This run uses the ASAP7 PDK with modified .lib files. The gates' delay, capacitance and power values were changed, so the results differ from those of the original ASAP7. The other PDK files (.lef, .gds, wire RC) are unchanged.

## src/rtl/matrix_reduce_pkg.sv

```systemverilog
// Shared types for the streaming matrix row reducer.
package matrix_reduce_pkg;

   typedef enum logic [1:0] {
      OP_OR  = 2'b00,
      OP_AND = 2'b01,
      OP_XOR = 2'b10,
      OP_RSV = 2'b11
   } op_e;

   typedef enum logic [1:0] {
      S_IDLE,
      S_ACCUM,
      S_HOLD
   } state_e;

   // The reserved encoding behaves as OR and is reported as OR.
   function automatic op_e op_norm(op_e op);
      return (op == OP_RSV) ? OP_OR : op;
   endfunction

endpackage

```

## src/rtl/matrix_reduce_op.sv

```systemverilog
// Combinational bitwise fold of two rows under the selected reduction op.
module matrix_reduce_op
   import matrix_reduce_pkg::*;
#(
   parameter int unsigned WIDTH = 16
) (
   input  logic [WIDTH-1:0] a,
   input  logic [WIDTH-1:0] b,
   input  logic [1:0]       op,
   output logic [WIDTH-1:0] y
);

   always_comb begin
      y = a | b;
      unique case (op)
         OP_AND:  y = a & b;
         OP_XOR:  y = a ^ b;
         default: y = a | b;
      endcase
   end

endmodule

```

## src/rtl/matrix_reduce_stream.sv

```systemverilog
// Streaming row reducer: folds up to ROWS rows per frame into one WIDTH-bit word
// and holds the result until the downstream handshake.
module matrix_reduce_stream
   import matrix_reduce_pkg::*;
#(
   parameter int unsigned WIDTH = 16,
   parameter int unsigned ROWS  = 16,
   parameter int unsigned CNT_W = $clog2(ROWS + 1)
) (
   input  logic             clk,
   input  logic             rst,
   input  logic [1:0]       op_mode,
   input  logic             in_valid,
   output logic             in_ready,
   input  logic [WIDTH-1:0] in_data,
   input  logic             in_last,
   output logic             out_valid,
   input  logic             out_ready,
   output logic [WIDTH-1:0] out_data,
   output logic [CNT_W-1:0] out_rows,
   output logic [1:0]       out_op
);

   localparam logic [CNT_W-1:0] RowsMax = CNT_W'(ROWS);
   localparam logic [CNT_W-1:0] CntOne  = CNT_W'(1);

   state_e           state_q, state_d;
   logic [WIDTH-1:0] acc_q, acc_d;
   logic [CNT_W-1:0] row_cnt_q, row_cnt_d;
   op_e              op_lat_q, op_lat_d;
   logic             out_valid_q, out_valid_d;
   logic [WIDTH-1:0] out_data_q, out_data_d;
   logic [CNT_W-1:0] out_rows_q, out_rows_d;
   logic [1:0]       out_op_q, out_op_d;

   logic [WIDTH-1:0] fold;
   logic [CNT_W-1:0] cnt_inc;
   logic             row_accept, row_first, row_next, frame_done, out_hs;

   matrix_reduce_op #(
      .WIDTH(WIDTH)
   ) u_op (
      .a (acc_q),
      .b (in_data),
      .op(op_lat_q),
      .y (fold)
   );

   assign cnt_inc    = row_cnt_q + CntOne;
   assign out_hs     = out_valid_q & out_ready;
   assign row_accept = in_valid & in_ready;
   // A first row can arrive in IDLE or in HOLD on the same cycle the result leaves.
   assign row_first  = row_accept & ((state_q == S_IDLE) | (state_q == S_HOLD));
   assign row_next   = row_accept & (state_q == S_ACCUM);
   assign frame_done = row_next & (in_last | (cnt_inc == RowsMax));

   always_ff @(posedge clk or posedge rst) begin
      if (rst) begin
         state_q <= S_IDLE;
      end else begin
         state_q <= state_d;
      end
   end

   always_comb begin
      state_d = state_q;
      unique case (state_q)
         S_IDLE:  if (row_first) state_d = in_last ? S_HOLD : S_ACCUM;
         S_ACCUM: if (frame_done) state_d = S_HOLD;
         S_HOLD: begin
            if (out_hs) begin
               if (row_first) state_d = in_last ? S_HOLD : S_ACCUM;
               else           state_d = S_IDLE;
            end
         end
         default: state_d = S_IDLE;
      endcase
   end

   always_comb begin
      in_ready = ~rst & ((state_q != S_HOLD) | out_ready);
   end

   always_comb begin
      acc_d       = acc_q;
      row_cnt_d   = row_cnt_q;
      op_lat_d    = op_lat_q;
      out_valid_d = out_valid_q;
      out_data_d  = out_data_q;
      out_rows_d  = out_rows_q;
      out_op_d    = out_op_q;
      if (out_hs) out_valid_d = 1'b0;
      if (row_first) begin
         acc_d     = in_data;
         row_cnt_d = CntOne;
         op_lat_d  = op_e'(op_mode);
         if (in_last) begin
            out_valid_d = 1'b1;
            out_data_d  = in_data;
            out_rows_d  = CntOne;
            out_op_d    = op_norm(op_e'(op_mode));
         end
      end else if (row_next) begin
         acc_d     = fold;
         row_cnt_d = cnt_inc;
         if (frame_done) begin
            out_valid_d = 1'b1;
            out_data_d  = fold;
            out_rows_d  = cnt_inc;
            out_op_d    = op_norm(op_lat_q);
         end
      end
   end

   always_ff @(posedge clk or posedge rst) begin
      if (rst) begin
         acc_q       <= '0;
         row_cnt_q   <= '0;
         op_lat_q    <= OP_OR;
         out_valid_q <= 1'b0;
         out_data_q  <= '0;
         out_rows_q  <= '0;
         out_op_q    <= 2'b00;
      end else begin
         acc_q       <= acc_d;
         row_cnt_q   <= row_cnt_d;
         op_lat_q    <= op_lat_d;
         out_valid_q <= out_valid_d;
         out_data_q  <= out_data_d;
         out_rows_q  <= out_rows_d;
         out_op_q    <= out_op_d;
      end
   end

   assign out_valid = out_valid_q;
   assign out_data  = out_data_q;
   assign out_rows  = out_rows_q;
   assign out_op    = out_op_q;

endmodule

```

## config.mk

```make
export PLATFORM = asap7
export DESIGN_NAME = matrix_reduce_stream
export DESIGN_NICKNAME = d
export VERILOG_FILES = /design/src/rtl/matrix_reduce_pkg.sv /design/src/rtl/matrix_reduce_op.sv /design/src/rtl/matrix_reduce_stream.sv
export SDC_FILE = /design/constraint.sdc
export NUM_CORES = 1
export LEC_CHECK = 0
export ABC_AREA = 1
export BUFFER_PORTS_ARGS = -buffer_cell BUFx2_ASAP7_75t_R
export CORE_ASPECT_RATIO = 1.1
export CORE_UTILIZATION = 40
export CORNER = TC
export DETAILED_ROUTE_END_ITERATION = 8
export SYNTH_ARGS = -nofsm -noshare
export SYNTH_HDL_FRONTEND = slang
export SYNTH_SLANG_ARGS = --single-unit
export TC_NLDM_LIB_FILES = /design/modified/asap7sc7p5t_AO_RVT_TT_nldm_211120.lib /design/modified/asap7sc7p5t_INVBUF_RVT_TT_nldm_220122.lib /design/modified/asap7sc7p5t_OA_RVT_TT_nldm_211120.lib /design/modified/asap7sc7p5t_SIMPLE_RVT_TT_nldm_211120.lib /design/modified/asap7sc7p5t_SEQ_RVT_TT_nldm_220123.lib
```

## constraint.sdc

```tcl
# times in ps, capacitances in fF
create_clock -name clk -period 560 [get_ports clk]
set_clock_uncertainty 15 [all_clocks]
set_input_delay 84 -clock clk [delete_from_list [all_inputs] [get_ports clk]]
set_output_delay 84 -clock clk [all_outputs]
set_load 1 [all_outputs]
```

## asap7_excerpts/config.mk

```make
# From asap7/config.mk (excerpt)
# A value set with ?= is a default, which the design's own settings replace.
export DONT_USE_CELLS          = *x1p*_ASAP7* *xp*_ASAP7*
export DONT_USE_CELLS          += SDF* ICG*
export IO_PLACER_H             ?= M4
export IO_PLACER_V             ?= M5
export PLACE_DENSITY ?= 0.60
export MIN_ROUTING_LAYER       ?= M2
export MIN_CLK_ROUTING_LAYER   ?= M4
export MAX_ROUTING_LAYER       ?= M7
```

## asap7_excerpts/tech.lef

```lef
# From asap7/lef/asap7_tech_1x_201209.lef (excerpt)
LAYER M1
  TYPE ROUTING ;
  DIRECTION VERTICAL ;
  PITCH 0.036 ;
  WIDTH 0.018 ;
END M1
LAYER M2
  TYPE ROUTING ;
  DIRECTION HORIZONTAL ;
  WIDTH 0.018 ;
  PITCH 0.045 0.036 ;
END M2
LAYER M3
  TYPE ROUTING ;
  DIRECTION VERTICAL ;
  PITCH 0.036 ;
  WIDTH 0.018 ;
END M3
LAYER M4
  TYPE ROUTING ;
  DIRECTION HORIZONTAL ;
  PITCH 0.048 ;
  WIDTH 0.024 ;
END M4
LAYER M5
  TYPE ROUTING ;
  DIRECTION VERTICAL ;
  PITCH 0.048 ;
  WIDTH 0.024 ;
END M5
LAYER M6
  TYPE ROUTING ;
  DIRECTION HORIZONTAL ;
  PITCH 0.064 ;
  WIDTH 0.032 ;
END M6
LAYER M7
  TYPE ROUTING ;
  DIRECTION VERTICAL ;
  PITCH 0.064 ;
  WIDTH 0.032 ;
  TYPE ROUTING ;
  DIRECTION VERTICAL ;
END M7
# From asap7/lef/asap7sc7p5t_28_R_1x_220121a.lef (excerpt)
SITE asap7sc7p5t
  CLASS CORE ;
  SIZE 0.054 BY 0.270 ;
END asap7sc7p5t
```

## asap7_excerpts/setRC.tcl

```tcl
# From asap7/setRC.tcl (excerpt)
# Resistance in kohm and capacitance in fF, per um of wire. Final timing uses extracted values instead.
set_layer_rc -layer M2 -resistance 4.62311E-02 -capacitance 1.84542E-01
set_layer_rc -layer M3 -resistance 3.63251E-02 -capacitance 1.53955E-01
set_layer_rc -layer M4 -resistance 2.03083E-02 -capacitance 1.89434E-01
set_layer_rc -layer M5 -resistance 1.93005E-02 -capacitance 1.71593E-01
set_layer_rc -layer M6 -resistance 1.18619E-02 -capacitance 1.76146E-01
set_layer_rc -layer M7 -resistance 1.25311E-02 -capacitance 1.47030E-01
set_wire_rc -signal -resistance 3.23151E-02 -capacitance 1.73323E-01
set_wire_rc -clock -resistance 5.13971E-02 -capacitance 1.44549E-01
```

## asap7_excerpts/modified/cells.lib

```liberty
/* Modified .lib (not the original ASAP7 values) */
/* An excerpt, not the whole library; the values are the modified ones that the flow read. Cells:
   for some kinds of gate, the type with the most instances after synthesis (run 1). Some cells of
   the worst setup path after synthesis (run 1) are included. Delay tables are given for some arcs
   of that path, cut to the rows and columns near its slews and loads. Where several tables fit an
   arc's edges, the slowest sets its delay; tables that set no delay on this path are left out. The
   other tables are samples, cut to their first index points. Units and nominal conditions, the same
   in each file, are given once. Everything else is left out. */
/* /design/modified/asap7sc7p5t_AO_RVT_TT_nldm_211120.lib (modified) */
library (asap7sc7p5t_AO_RVT_TT_nldm_211120) {
  delay_model : table_lookup;
  capacitive_load_unit (1,ff);
  leakage_power_unit : "1pW";
  time_unit : "1ps";
  voltage_unit : "1V";
  nom_voltage : 0.7;
  lu_table_template (delay_template_7x7_x1) {
    variable_1 : input_net_transition;
    variable_2 : total_output_net_capacitance;
  }
  cell (AO21x1_ASAP7_75t_R) {
    area : 0.08748;
    leakage_power () {
      value : 232.959;
    }
    pin (Y) {
      direction : output;
      function : "(A1 * A2) + (B)";
      max_capacitance : 46.08;
      timing () {
        related_pin : "A1";
        timing_sense : positive_unate;
        timing_type : combinational;
        cell_rise (delay_template_7x7_x1) {
          index_1 ("5, 10");
          index_2 ("0.72, 1.44");
          values ( \
            "16.3236, 19.5276", \
            "17.4083, 20.6107" \
          );
        }
      }
    }
    pin (A1) {
      direction : input;
      capacitance : 0.467061;
    }
    pin (A2) {
      direction : input;
      capacitance : 0.478817;
    }
    pin (B) {
      direction : input;
      capacitance : 0.479419;
    }
  }
}
/* /design/modified/asap7sc7p5t_INVBUF_RVT_TT_nldm_220122.lib (modified) */
library (asap7sc7p5t_INVBUF_RVT_TT_nldm_211120) {
  lu_table_template (delay_template_7x7_x1) {
    variable_1 : input_net_transition;
    variable_2 : total_output_net_capacitance;
  }
  cell (BUFx3_ASAP7_75t_R) {
    area : 0.08748;
    leakage_power () {
      value : 425.643;
    }
    pin (Y) {
      direction : output;
      function : "A";
      max_capacitance : 92.16;
    }
    pin (A) {
      direction : input;
      capacitance : 0.554039;
    }
  }
  cell (BUFx6f_ASAP7_75t_R) {
    area : 0.1458;
    pin (Y) {
      direction : output;
      function : "A";
      max_capacitance : 184.32;
      timing () {
        related_pin : "A";
        timing_sense : positive_unate;
        timing_type : combinational;
        cell_fall (delay_template_7x7_x1) {
          index_1 ("5, 10, 20");
          index_2 ("5.76, 11.52");
          values ( \
            "14.1214, 17.054", \
            "15.5502, 18.4888", \
            "18.3135, 21.2524" \
          );
        }
      }
    }
    pin (A) {
      direction : input;
      capacitance : 1.05853;
    }
  }
  cell (INVx1_ASAP7_75t_R) {
    area : 0.04374;
    leakage_power () {
      value : 85.9468;
    }
    pin (Y) {
      direction : output;
      function : "!A";
      max_capacitance : 46.08;
      timing () {
        related_pin : "A";
        timing_sense : negative_unate;
        timing_type : combinational;
        cell_fall (delay_template_7x7_x1) {
          index_1 ("20, 40");
          index_2 ("0.72, 1.44, 2.88");
          values ( \
            "7.07427, 9.36201, 12.8812", \
            "9.2883, 12.4758, 17.2082" \
          );
        }
      }
    }
    pin (A) {
      direction : input;
      capacitance : 0.725316;
    }
  }
}
/* /design/modified/asap7sc7p5t_OA_RVT_TT_nldm_211120.lib (modified) */
library (asap7sc7p5t_OA_RVT_TT_nldm_211120) {
  lu_table_template (delay_template_7x7_x1) {
    variable_1 : input_net_transition;
    variable_2 : total_output_net_capacitance;
  }
  power_lut_template (power_template_7x7_x1) {
    variable_1 : input_transition_time;
    variable_2 : total_output_net_capacitance;
  }
  cell (OAI21x1_ASAP7_75t_R) {
    area : 0.11664;
    leakage_power () {
      value : 271.765;
    }
    pin (Y) {
      direction : output;
      function : "(!A1 * !A2) + (!B)";
      max_capacitance : 46.08;
      timing () {
        related_pin : "A1";
        timing_sense : negative_unate;
        timing_type : combinational;
        cell_rise (delay_template_7x7_x1) {
          index_1 ("10, 20");
          index_2 ("0.72, 1.44");
          values ( \
            "8.17553, 10.1616", \
            "10.3467, 12.4359" \
          );
        }
      }
      timing () {
        related_pin : "A2";
        timing_sense : negative_unate;
        timing_type : combinational;
        cell_rise (delay_template_7x7_x1) {
          index_1 ("10, 20, 40");
          index_2 ("2.88, 5.76, 11.52");
          values ( \
            "13.9264, 21.6436, 37.0226", \
            "15.7707, 23.4946, 38.8502", \
            "19.2567, 27.1824, 42.665" \
          );
        }
      }
      timing () {
        related_pin : "B";
        timing_sense : negative_unate;
        timing_type : combinational;
        when : "(!A1 * A2)";
        cell_fall (delay_template_7x7_x1) {
          index_1 ("160, 320");
          index_2 ("1.44, 2.88, 5.76");
          values ( \
            "22.7523, 29.7471, 41.1094", \
            "29.5366, 38.9247, 53.9833" \
          );
        }
      }
      internal_power () {
        related_pin : "B";
        when : "(!A1 * A2)";
        rise_power (power_template_7x7_x1) {
          index_1 ("5, 10, 20");
          index_2 ("0.72, 1.44");
          values ( \
            "0.306014, 0.309301", \
            "0.297101, 0.303053", \
            "0.293227, 0.294967" \
          );
        }
      }
    }
    pin (A1) {
      direction : input;
      capacitance : 1.09015;
    }
    pin (A2) {
      direction : input;
      capacitance : 0.933447;
    }
    pin (B) {
      direction : input;
      capacitance : 1.22568;
    }
  }
}
/* /design/modified/asap7sc7p5t_SIMPLE_RVT_TT_nldm_211120.lib (modified) */
library (asap7sc7p5t_SIMPLE_RVT_TT_nldm_211120) {
  lu_table_template (delay_template_7x7_x1) {
    variable_1 : input_net_transition;
    variable_2 : total_output_net_capacitance;
  }
  power_lut_template (power_template_7x7_x1) {
    variable_1 : input_transition_time;
    variable_2 : total_output_net_capacitance;
  }
  cell (NAND2x1_ASAP7_75t_R) {
    area : 0.08748;
    leakage_power () {
      value : 183.383;
    }
    pin (Y) {
      direction : output;
      function : "(!A) + (!B)";
      max_capacitance : 46.08;
      timing () {
        related_pin : "A";
        timing_sense : negative_unate;
        timing_type : combinational;
        cell_rise (delay_template_7x7_x1) {
          index_1 ("5, 10, 20");
          index_2 ("0.72, 1.44, 2.88");
          values ( \
            "11.4148, 14.6754, 21.0351", \
            "13.3018, 16.6694, 23.0078", \
            "17.3258, 20.63, 27.0469" \
          );
        }
      }
      internal_power () {
        related_pin : "B";
        rise_power (power_template_7x7_x1) {
          index_1 ("5, 10");
          index_2 ("0.72, 1.44");
          values ( \
            "0.199712, 0.207656", \
            "0.191855, 0.198079" \
          );
        }
      }
    }
    pin (A) {
      direction : input;
      capacitance : 1.02979;
    }
    pin (B) {
      direction : input;
      capacitance : 1.02994;
    }
  }
  cell (NOR2x1_ASAP7_75t_R) {
    area : 0.08748;
    leakage_power () {
      value : 127.197;
    }
    pin (Y) {
      direction : output;
      function : "(!A * !B)";
      max_capacitance : 46.08;
      timing () {
        related_pin : "A";
        timing_sense : negative_unate;
        timing_type : combinational;
        cell_rise (delay_template_7x7_x1) {
          index_1 ("5, 10");
          index_2 ("0.72, 1.44, 2.88");
          values ( \
            "8.45149, 11.0064, 16.0395", \
            "9.82071, 12.3957, 17.455" \
          );
        }
      }
    }
    pin (A) {
      direction : input;
      capacitance : 0.801088;
    }
    pin (B) {
      direction : input;
      capacitance : 0.813744;
    }
  }
  cell (OR3x1_ASAP7_75t_R) {
    area : 0.08748;
    leakage_power () {
      value : 140.277;
    }
    pin (Y) {
      direction : output;
      function : "(A) + (B) + (C)";
      max_capacitance : 46.08;
      timing () {
        related_pin : "A";
        timing_sense : positive_unate;
        timing_type : combinational;
        cell_fall (delay_template_7x7_x1) {
          index_1 ("40, 80, 160");
          index_2 ("1.44, 2.88, 5.76");
          values ( \
            "24.8296, 28.6553, 35.2353", \
            "30.113, 34.0469, 40.8729", \
            "37.7929, 41.8466, 48.5418" \
          );
        }
      }
    }
    pin (A) {
      direction : input;
      capacitance : 0.680235;
    }
    pin (B) {
      direction : input;
      capacitance : 0.636021;
    }
    pin (C) {
      direction : input;
      capacitance : 0.63635;
    }
  }
  cell (TIEHIx1_ASAP7_75t_R) {
    area : 0.04374;
    leakage_power () {
      value : 1.53446;
    }
    pin (H) {
      direction : output;
      function : "1";
    }
  }
  cell (XNOR2x2_ASAP7_75t_R) {
    area : 0.16038;
    leakage_power () {
      value : 411.574;
    }
    pin (Y) {
      direction : output;
      function : "(A * B) + (!A * !B)";
      max_capacitance : 92.16;
      timing () {
        related_pin : "A";
        timing_sense : positive_unate;
        timing_type : combinational;
        when : "B";
        cell_rise (delay_template_7x7_x1) {
          index_1 ("5, 10, 20");
          index_2 ("1.44, 2.88, 5.76");
          values ( \
            "23.4613, 27.4207, 34.2203", \
            "24.6983, 28.6572, 35.4582", \
            "27.1069, 31.0527, 37.8284" \
          );
        }
      }
    }
    pin (A) {
      direction : input;
      capacitance : 0.807304;
    }
    pin (B) {
      direction : input;
      capacitance : 0.780489;
    }
  }
}
/* /design/modified/asap7sc7p5t_SEQ_RVT_TT_nldm_220123.lib (modified) */
library (asap7sc7p5t_SEQ_RVT_TT_nldm_220123) {
  lu_table_template (delay_template_7x7) {
    variable_1 : input_net_transition;
    variable_2 : total_output_net_capacitance;
  }
  power_lut_template (passive_power_template_7x1) {
    variable_1 : input_transition_time;
  }
  cell (DFFASRHQNx1_ASAP7_75t_R) {
    area : 0.37908;
    leakage_power () {
      value : 395.32;
    }
    pin (QN) {
      direction : output;
      function : "IQN";
      max_capacitance : 46.08;
      timing () {
        related_pin : "CLK";
        timing_sense : non_unate;
        timing_type : rising_edge;
        cell_rise (delay_template_7x7) {
          index_1 ("5, 10");
          index_2 ("0.72, 1.44, 2.88");
          values ( \
            "34.8745, 38.4014, 44.2011", \
            "36.0473, 39.573, 45.3767" \
          );
        }
      }
    }
    pin (CLK) {
      direction : input;
      capacitance : 0.435125;
      internal_power () {
        when : "(!D * !RESETN * !SETN * !QN)";
        rise_power (passive_power_template_7x1) {
          index_1 ("5, 10, 20");
          values ( \
            "0.285705, 0.282596, 0.277374" \
          );
        }
      }
    }
    pin (D) {
      direction : input;
      capacitance : 0.527978;
    }
    pin (RESETN) {
      direction : input;
      capacitance : 0.695403;
    }
    pin (SETN) {
      direction : input;
      capacitance : 1.01468;
    }
    ff (IQN,IQNN) {
      clear : "!SETN";
      clocked_on : "CLK";
      next_state : "!D";
      preset : "!RESETN";
    }
  }
}
```

# results with the modified .lib
# Cells and area after synthesis (run 1), for the excerpt's cell types
# synth_cell_usage
lib_cell,n,total_area_um2
OAI21x1,121,14.113
INVx1,59,2.581
NAND2x1,57,4.986
DFFASRHQNx1,49,18.575
NOR2x1,32,2.799
BUFx3,7,0.612
OR3x1,7,0.612
AO21x1,3,0.262
BUFx6f,2,0.292
XNOR2x2,1,0.160
TIEHIx1,1,0.044
types not in the excerpt (7),21,2.012
all cells,360,47.050

# Slew, load and delay along the worst setup path after synthesis (run 1)
# OpenSTA, ideal clock, no wires.
# synth_path_start
kind,input to register
port_arrival_ps,84.0
# synth_path_arcs
lib_cell,pins,edge_in_out,input_transition_ps,load_cap_fF,arc_delay_ps,out_arrival_ps
INVx1,A -> Y,fall -> rise,0.0,35.30,99.2,183.2
OAI21x1,B -> Y,rise -> fall,216.3,3.86,37.3,220.5
OR3x1,A -> Y,fall -> fall,45.5,3.37,30.5,251.0
OAI21x1,A2 -> Y,fall -> rise,19.1,5.39,22.3,273.3
INVx1,A -> Y,rise -> fall,37.8,2.12,14.3,287.6
BUFx6f,A -> Y,fall -> fall,16.0,10.91,19.8,307.5
OAI21x1,A1 -> Y,fall -> rise,13.3,0.53,8.4,315.8
# synth_path_end
arrival_time_ps,315.8
required_time_ps,532.1
path_slack_ps,216.3

# results with the modified .lib
==> results of run 1 <==
==> through the flow <==
step	power (uW)	setup slack (ps)	utilization, %
3_5_place_dp	530	204	47.0
3_3_place_gp	522	208	46.8
6_report	570	204	47.5
2_1_floorplan	481	216	-
5_1_grt	600	188	47.5
4_1_cts	576	205	47.5
==> flip-flops by register name, summed over array words and instances (netlist names) <==
name / flops
state_q: 2
out_valid: 1
out_op: 2
acc_q: 16
op_lat_q: 2
out_rows: 5
row_cnt_q: 5
out_data: 16
==> worst reg2reg max path, stage delays in order (launching register included) <==
cell	delay, ps
DFFASRHQNx1	53
INVx1	63
OR2x2	35
OAI21x1	18
NOR3x1	13
BUFx3	43
OAI21x1	70
OAI21x1	27
OAI21x1	7
==> power by group <==
group | total (uW) | internal [uW] | leakage (uW) | switching (uW)
Clock | 47.7 | 16.6 | 0.00133 | 31.1
Combinational | 317 | 108 | 0.0467 | 208
Sequential | 206 | 175 | 0.0112 | 31.1
Total | 570 | 300 | 0.0593 | 271
==> layer usage <==
| metal | vias to the layer above | wire length, microns |
|---|---|---|
| M4 | 31 | 56 |
| M7 | - | 0 |
| M6 | 0 | 0 |
| M5 | 0 | 31 |
| M2 | 1766 | 349 |
| M1 | 1264 | - |
| M3 | 131 | 445 |
==> worst min path at each step <==
stage | from | endpoint | slack (ps) | depth (start not counted)
2_1_floorplan | out_rows[3]$_DFFE_PP0P_ | out_rows[3]$_DFFE_PP0P_ | 22 | 1
3_3_place_gp | row_cnt_q[4]$_DFFE_PP0P_ | row_cnt_q[4]$_DFFE_PP0P_ | 23 | 1
3_5_place_dp | out_rows[1]$_DFFE_PP0P_ | out_rows[1]$_DFFE_PP0P_ | 23 | 1
4_1_cts | out_rows[1]$_DFFE_PP0P_ | out_rows[1]$_DFFE_PP0P_ | 22 | 1
5_1_grt | out_rows[1]$_DFFE_PP0P_ | out_rows[1]$_DFFE_PP0P_ | 23 | 1
6_report | out_rows[1]$_DFFE_PP0P_ | out_rows[1]$_DFFE_PP0P_ | 22 | 1
==> logic make-up (layout without fill, tap and decap cells) <==
kind of cell              after synthesis  after routing
AOI/OAI and AO/OA                     129            129
xor gates and xnor gates                1              1
buffers and inverters                  78            116
DFF                                    49             49
other                                   1             49
and+or+nand+nor                       102            102
==> layout by cell type, fill, tap and decap left out <==
cell type and n:
AO21x1 3, AOI21x1 1, BUFx12 1, BUFx2 47, BUFx3 3, BUFx4 5, DFFASRHQNx1 49, INVx1 59
INVx2 1, NAND2x1 57, NOR2x1 32, NOR3x1 1, OA21x2 4, OAI21x1 121, OR2x2 3, OR3x1 7
OR4x1 2, TIEHIx1 49, XNOR2x2 1
==> Yosys cell counts <==
cell,number,area [sq um]
NOR2x1,32,2.80
OA21x2,4,0.408
DFFASRHQNx1,49,18.6
XNOR2x2,1,0.160
OR4x1,2,0.204
BUFx3,7,0.612
INVx1,59,2.58
AO21x1,3,0.262
NOR3x1,1,0.160
TIEHIx1,1,0.0437
OAI21x1,121,14.1
BUFx4f,3,0.350
AOI21x1,1,0.117
OR2x2,3,0.262
OR3x1,7,0.612
BUFx6f,2,0.292
BUFx2,7,0.510
NAND2x1,57,4.99
==> cell type report <==
| type | count | share of cell area (%) |
|---|---|---|
| inverters | 59 | 4.76 |
| well taps | 82 | 4.41 |
| clock inverters | 1 | 0.107 |
| flip-flops and latches | 49 | 34.2 |
| repair buffers | 51 | 7.23 |
| multi-input cells | 232 | 44.4 |
| clock buffers | 5 | 0.940 |
| tie cells | 49 | 3.95 |
==> results.json, run 1 <==
{
  "tightest_slew_ps": 223,
  "grt_pass1_wl_mm": 1.47,
  "num_vias": 3192,
  "numCtsBuffers": 5,
  "synth_comb_area_leader": "compound AO/OA/AOI/OAI gates",
  "synth_cells": 360,
  "synth_compound_area_share_pct": 31.7,
  "grt_use_m2_pct": 15.4,
  "path_delay_family": "compound AO/OA/AOI/OAI gates",
  "htreeDepth": 2,
  "dieHeight_microns": 13.4,
  "critPathMostFrequentCell": "OAI21x1",
  "synthSimpleGateAreaFrac_pct": 19.2,
  "clock_latency_ps": 44,
  "setup_viol": 0,
  "fin_area_sq_um": 54.3,
  "slew_violations": 0,
  "hold_ws_ps": 22.2,
  "firstDrtPassIters": 2,
  "critPathSlowestCell": "OAI21x1",
  "grt_max_degree": 50,
  "critical_path.max_fanout": 31,
  "criticalPathCategory": "reg -> reg",
  "r2r_slack_ps": 204,
  "postCtsSetupBuffers": 0,
  "fin_nets": 470,
  "fin_crit_sh_pct": 63.6,
  "initial_core_util_pct": 41.2,
  "leakage_uw": 0.0593,
  "r2r_end": "out_data[3]$_DFFE_PP0P_",
  "synthXorXnorAreaFrac_pct": 0.341,
  "die_area_sq_um": 165,
  "final_cells": 528,
  "startpoint_type": "flip-flop",
  "port_buffers": 47,
  "track_usage_pct": 6.93,
  "ys_types": 18,
  "dp_cells": 522,
  "rows": 41,
  "post_dp_cell_area_sq_um": 53.7,
  "drtIter0Drc": 47,
  "register_area_sq_um": 18.6,
  "crit_start": "state_q[0]$_DFFE_PP0P_",
  "clock_sinks": 49,
  "routed_wl_microns": 883,
  "gr-total-overflow": 0,
  "slowest_delay_ps": 68,
  "cp_cell_sequence": "INVx1 -> OR2x2 -> OAI21x1 -> NOR3x1 -> BUFx3 -> OAI21x1 -> OAI21x1 -> OAI21x1",
  "synth_seq_cells": 49,
  "ant_nets": 0,
  "crit_end": "out_data[3]$_DFFE_PP0P_",
  "cp.buffers_inverters": 2,
  "hold_path.class": "reg -> reg",
  "die_w_microns": 12.3,
  "synth_adder_area_share_pct": 0,
  "hold_viol_final": 0,
  "cp-end-kind": "flip-flop",
  "multi_input_area_sq_um": 24.1,
  "wl_per_cell_microns": 1.67,
  "cts_root_buf": "BUFx4",
  "worst-path-stages": 8,
  "antenna_cells": 0,
  "top_usage_layer": "M2",
  "m4_usage_pct": 1.93,
  "ctsResizeCount": 0,
  "ys_seq_area_share_pct": 39.5,
  "mappedNetlistArea_sq_um": 47.1,
  "cts.path.max_buffers": 2,
  "gp_congestion": 0.523,
  "vdd.ir_drop.worst_uv": 3290,
  "syn_avg_cell_area_sq_um": 0.131,
  "cts_hold_buf": 0,
  "required_ps": 575,
  "r2r_start": "state_q[0]$_DFFE_PP0P_",
  "ys_warn_count": 1,
  "grt_pass1_vias": 3134,
  "slew_headroom_pct": 30.2,
  "drive_gt1_share_pct": 14.6,
  "p_per_area_mw_per_mm2": 10500,
  "vias_per_cell": 6.05,
  "r2r_cells": 8,
  "tns_ps": 0,
  "fp.coreArea_sq_um": 114,
  "outcome": "complete, no violations",
  "rsz0062_at_grt": "false",
  "critPathArrivalTime_ps": 371,
  "period_needed_ps": 356,
  "syn2layout_area_growth_pct": 15.3,
  "max_freq_ghz": 2.81,
  "place.detailed.hpwl_microns": 641,
  "drc": 0,
  "num_io_pins": 48,
  "cap_violations": 0,
  "m3_usage_pct": 14.4,
  "fillers": 638,
  "cts_tree": "done",
  "clk_pin_slew_ps": 20
}
Power figures use the tool's default switching activity.
==> inputs of run 2 (changes only) <==
ABC_AREA = 0   (was 1)
clock period = 323 ps   (was 560 ps; I/O delays follow)
# results with the modified .lib
==> run 2 against run 1 <==
Count of clock-buffer cells in the layout up 3. Synthesized cell count shrank 7.2%. Largest power group unchanged. First-iteration DRC count increased by 11%. Critical path type is now in -> out. Critical path depth shrank 2. Wire length rose by 13%. Critical endpoint is now in_ready. Clock power increased to 3.1 times the previous value.
==> results.json, run 2 <==
{
  "outcome": "complete, no violations",
  "die_area_sq_um": 177,
  "netlist.area_leader.share_pct": 36.3,
  "p_per_area_mw_per_mm2": 17800,
  "synth_cells": 334,
  "r2r_start": "row_cnt_q[0]$_DFFE_PP0P_",
  "fp.coreArea_sq_um": 125,
  "cp_cell_sequence": "BUFx2 -> BUFx2 -> INVx4 -> BUFx3 -> AND2x2 -> BUFx2",
  "most-common-layout-cells": "INVx1 (66), DFFASRHQNx1 (49), TIEHIx1 (49), BUFx2 (49), AND2x2 (38)",
  "cts_root_buf": "BUFx4",
  "critPathMostFrequentCell": "BUFx2",
  "cp-end-kind": "primary output",
  "clk_pin_slew_ps": 20,
  "track_usage_pct": 6.81,
  "r2r_cells": 5,
  "drive_gt1_share_pct": 45.8,
  "drtIter0Drc": 52,
  "cts.path.max_buffers": 2,
  "ys_types": 33,
  "wl_per_cell_microns": 1.96,
  "tightest_slew_ps": 134,
  "period_needed_ps": 269,
  "grt_use_m2_pct": 16.1,
  "cap_violations": 0,
  "slew_violations": 0,
  "fin_util_pct": 47.5,
  "vdd.ir_drop.worst_uv": 7440,
  "cts_tree": "done",
  "syn2layout_area_growth_pct": 15.8,
  "drt-m2-wl_microns": 412,
  "grt_max_degree": 40,
  "r2r_end": "out_data[14]$_DFFE_PP0P_",
  "wl_m4_microns": 62,
  "mappedNetlistArea_sq_um": 51.2,
  "gp_congestion": 0.533,
  "ys_seq_area_share_pct": 36.3,
  "clock_sinks": 49,
  "synth_seq_cells": 49,
  "fin_nets": 446,
  "hold_viol_final": 0,
  "critical_path.max_fanout": 39,
  "top_usage_layer": "M2",
  "setup_viol": 0,
  "firstDrtPassIters": 3,
  "slew_headroom_pct": 58.1,
  "synth_area_leader_cell": "DFFASRHQNx1",
  "synthTopCellsByCount": "INVx1 (66), DFFASRHQNx1 (49), AND2x2 (38), OA31x2 (32), NAND2x1 (23)",
  "m3_usage_pct": 13.7,
  "leakage_uw": 0.0625,
  "max_freq_ghz": 3.71,
  "clock_latency_ps": 44,
  "tns_ps": 0,
  "die_w_microns": 12.8,
  "routed_wl_mm": 1.00,
  "slowest_delay_ps": 49,
  "vias_per_cell": 6.70,
  "m4_usage_pct": 1.86,
  "fin_crit_sh_pct": 83.4,
  "ctsResizeCount": 0,
  "async_reset_ff_share_pct": 100,
  "grt_pass1_vias": 3127,
  "startpoint_type": "input port",
  "critPathArrivalTime_ps": 206,
  "synth_area_leaders": "DFFASRHQNx1 (36%), OA31x2 (14%), AO211x2 (9.1%), AND2x2 (6.5%), INVx1 (5.6%)",
  "syn_avg_cell_area_sq_um": 0.153,
  "drc": 0,
  "wl_m3_microns": 502,
  "synth_ff_type": "DFFASRHQNx1",
  "yosysMostFrequentCell": "INVx1",
  "num_io_pins": 48,
  "critPathSlowestCell": "BUFx3",
  "required_ps": 260,
  "ys_warn_count": 1,
  "criticalPathCategory": "in -> out",
  "final_common_cell": "INVx1",
  "htreeDepth": 2,
  "gr-total-overflow": 0,
  "grt_pass1_wl_mm": 1.55,
  "rsz0062_at_grt": "false",
  "initial_core_util_pct": 41.0,
  "num_vias": 3417,
  "crit_start": "rst",
  "crit_end": "in_ready",
  "hold_path.class": "in -> reg",
  "numCtsBuffers": 5,
  "dieHeight_microns": 13.9,
  "port_buffers": 47,
  "antenna_cells": 0,
  "r2r_slack_ps": 78,
  "fillers": 658,
  "place.detailed.hpwl_microns": 695,
  "ant_nets": 0,
  "rows": 43
}
run 2: cell types whose count changed after synthesis, sizes merged, moves of 5 or more:
cell	previous run	this run
INV	59	67
AND2	0	38
OA31	0	32
NOR2	32	0
AO222	0	16
AO211	0	20
OAI21	121	5
BUF	19	24
AND4	0	19
NAND2	57	23
run 2: metrics by stage:
step | setup WS (ps) | area, sq um | total power, uW | hold slack, ps | cells
after global routing | 47.4 | 59.3 | 1090 | 7.57 | 510
final | 53.6 | 59.3 | 1050 | 8.03 | 510
after floorplan | 99.5 | 53.3 | 824 | 21.5 | 382
after detailed placement | 72.5 | 57.8 | 914 | 23.0 | 501
after global placement | 72.9 | 57.8 | 907 | 22.9 | 501
after CTS | 60.9 | 59.3 | 1060 | 8.28 | 510
run 2: cell type report:
cell class	count	area, sq um	share of cell area (%)
Multi-Input combinational cell	193	27.2	45.9
Tie cell	49	2.14	3.61
Tap cell	86	2.51	4.23
Clock buffer	8	1.46	2.46
Timing Repair Buffer	58	4.43	7.47
Sequential cell	49	18.6	31.3
Inverter	67	2.97	5.01
run 2: critical path, delay by kind of cell:
| family | cells | cell delay [ps] |
|---|---|---|
| AND/OR/NAND/NOR | 1 | 29 |
| buffers and inverters | 5 | 112 |
run 2: what timing repair did:
item	4_1_cts	5_1_grt
setup buffers	0	0
hold buffers	1	0
endpoints found under the hold margin	11	0
run 2: how the worst min path moves through the flow:
stage / slack, ps / start / to / depth (start not counted)
detailed placement: 23 / out_rows[4]$_DFFE_PP0P_ / out_rows[4]$_DFFE_PP0P_ / 1
global placement: 23 / out_rows[4]$_DFFE_PP0P_ / out_rows[4]$_DFFE_PP0P_ / 1
global route: 8 / in_last / state_q[0]$_DFFE_PP0P_ / 3
CTS: 8 / in_last / state_q[0]$_DFFE_PP0P_ / 3
finish: 8 / in_last / state_q[0]$_DFFE_PP0P_ / 3
floorplan: 22 / out_rows[4]$_DFFE_PP0P_ / out_rows[4]$_DFFE_PP0P_ / 1
run 2: where the power goes:
part           switching, uW  internal (uW)  total (uW)
logic                    237            276         513
clock network           56.4           91.9         148
registers               67.8            324         392
run 2: kinds of logic after synthesis:
group                     count (synthesis)  synth area share (%)
and+or+nand+nor                          98                  18.8
DFF                                      49                  36.3
xor gates and xnor gates                  4                  1.25
buffers and inverters                    91                  10.5
AOI/OAI and AO/OA                        91                  33.1
other                                     1                0.0854
run 2: metal layers:
layer | part of all wire (%) | up-vias
M1 | - | 1294
M3 | 50 | 135
M5 | 2.4 | 0
M2 | 41 | 1958
M4 | 6.2 | 30
M7 | 0 | -
M6 | 0 | 0
==> inputs of run 3 (changes only) <==
clock period = 270 ps   (was 323 ps; I/O delays follow)
# results with the modified .lib
==> run 3 against run 2 <==
Final cell count grew 0.39%. Utilization shrank 0.36 points. Count of clock-buffer cells in the layout is the same. Sequential cell count is the same. Register-to-register slack lost 47 ps. Largest cell class unchanged.
==> results.json, run 3 (synthesis gave the netlist of run 2 again) <==
{
  "path_delay_family": "buffers and inverters",
  "fp.coreArea_sq_um": 125,
  "fillers": 651,
  "routed_wl_mm": 1.01,
  "fin_nets": 448,
  "hold_path.class": "in -> async",
  "p_per_area_mw_per_mm2": 20300,
  "rsz0062_at_grt": "false",
  "place.detailed.hpwl_microns": 701,
  "initial_core_util_pct": 41.0,
  "syn2layout_area_growth_pct": 14.9,
  "most-common-layout-cells": "INVx1 (66), BUFx2 (52), DFFASRHQNx1 (49), TIEHIx1 (49), AND2x2 (38)",
  "cp-end-kind": "primary output",
  "track_usage_pct": 7.06,
  "num_io_pins": 48,
  "grt_pass1_vias": 3230,
  "gp_congestion": 0.502,
  "critPathSlowestCell": "BUFx3",
  "num_vias": 3417,
  "dieHeight_microns": 13.9,
  "setup_viol": 0,
  "tns_ps": 0,
  "drive_gt1_share_pct": 46.0,
  "clk_pin_slew_ps": 21,
  "ctsResizeCount": 0,
  "required_ps": 215,
  "cts_root_buf": "BUFx4",
  "critPathArrivalTime_ps": 195,
  "drc": 0,
  "slew_violations": 0,
  "multi_input_area_sq_um": 27.2,
  "fin_crit_sh_pct": 92.8,
  "hold_viol_final": 0,
  "clock_sinks": 49,
  "clock_latency_ps": 44,
  "rows": 43,
  "slew_headroom_pct": 56.2,
  "wl_per_cell_microns": 1.97,
  "startpoint_type": "input port",
  "criticalPathCategory": "in -> out",
  "critical_path.max_fanout": 43,
  "cts_tree": "done",
  "final_common_cell": "INVx1",
  "drtIter0Drc": 66,
  "period_needed_ps": 250,
  "vias_per_cell": 6.67,
  "slowest_delay_ps": 53,
  "leakage_uw": 0.0610,
  "gr-total-overflow": 0,
  "grt_pass1_wl_mm": 1.60,
  "vdd.ir_drop.worst_uv": 9650,
  "cp_cell_sequence": "BUFx2 -> BUFx2 -> INVx4 -> BUFx3 -> AND2x2 -> BUFx2",
  "cap_violations": 0,
  "max_freq_ghz": 3.99,
  "postCtsSetupBuffers": 0,
  "critPathMostFrequentCell": "BUFx2",
  "cts.path.max_buffers": 2,
  "antenna_cells": 0,
  "tightest_slew_ps": 140,
  "firstDrtPassIters": 3,
  "numCtsBuffers": 5,
  "grt_max_degree": 44,
  "outcome": "complete, no violations",
  "port_buffers": 47,
  "hold_ws_ps": 3.62,
  "ant_nets": 0,
  "register_area_sq_um": 18.6,
  "htreeDepth": 2,
  "die_area_sq_um": 177,
  "cp.buffers_inverters": 5,
  "die_w_microns": 12.8
}
[run 3: changes by cell type in the layout (fill, tap and decap cells not counted)]
cell | previous run | this run
BUFx2 | 49 | 52
BUFx24 | 2 | 0
BUFx6f | 1 | 3
BUFx3 | 9 | 8
[run 3: where the power goes]
part / leakage (uW) / internal [uW] / total, uW / switching (uW)
Combinational: 0.0471 / 333 / 621 / 288
Sequential: 0.0123 / 388 / 465 / 76.6
Clock: 0.00167 / 44.3 / 107 / 63.1
Total: 0.0610 / 766 / 1190 / 428
[run 3: worst reg2reg max path, delay by kind of cell, from the launching register on]
| kind | cells | stage delay, ps |
|---|---|---|
| buffers and inverters | 2 | 59 |
| DFF | 1 | 59 |
| AOI/OAI and AO/OA | 2 | 51 |
| and+or+nand+nor | 2 | 43 |
[run 3: what timing repair did]
item	in CTS	in global routing
hold endpoints to repair	9	0
hold buffers	2	0
setup endpoints to repair	0	0
[run 3: final cells by class]
type                            count  area share (%)
Multi-Input combinational cell    193            46.2
Sequential cell                    49            31.6
Timing Repair Buffer               60            8.00
Inverter                           67            5.05
Tap cell                           86            4.26
Tie cell                           49            3.64
Clock buffer                        8            1.24
[run 3: metrics by stage]
step	utilization, %	worst slack [ps]	power (uW)	instances	cell area [sq um]
2_1_floorplan	-	54.4	986	382	53.3
3_3_place_gp	46.5	32.3	1090	502	58.0
3_5_place_dp	46.5	29.6	1100	502	58.0
4_1_cts	47.2	21.0	1200	512	58.9
5_1_grt	47.2	11.3	1240	512	58.9
6_report	47.2	19.6	1190	512	58.9
[run 3: path summary, 6_finish.rpt]
kind,from,to,slack [ps],cells past startpoint
min in group clk,out_ready,out_valid$_DFF_PP0_,8,3
hold reg to reg,out_rows[4]$_DFFE_PP0P_,out_rows[4]$_DFFE_PP0P_,24,1
setup / recovery,rst,in_ready,20,6
setup reg to reg,row_cnt_q[1]$_DFFE_PP0P_,out_data[1]$_DFFE_PP0P_,32,6
max in group asynchronous,rst,out_rows[3]$_DFFE_PP0P_,160,4
hold / removal,rst,op_lat_q[0]$_DFFE_PP0P_,4,3
[run 3: routing by layer]
metal	vias up	wire length [microns]	global-route usage, %
M1	1297	-	-
M2	1927	390	15.9
M3	166	524	14.7
M4	27	72	2.04
M5	0	23	1.67
M6	0	0	0
M7	-	0	0
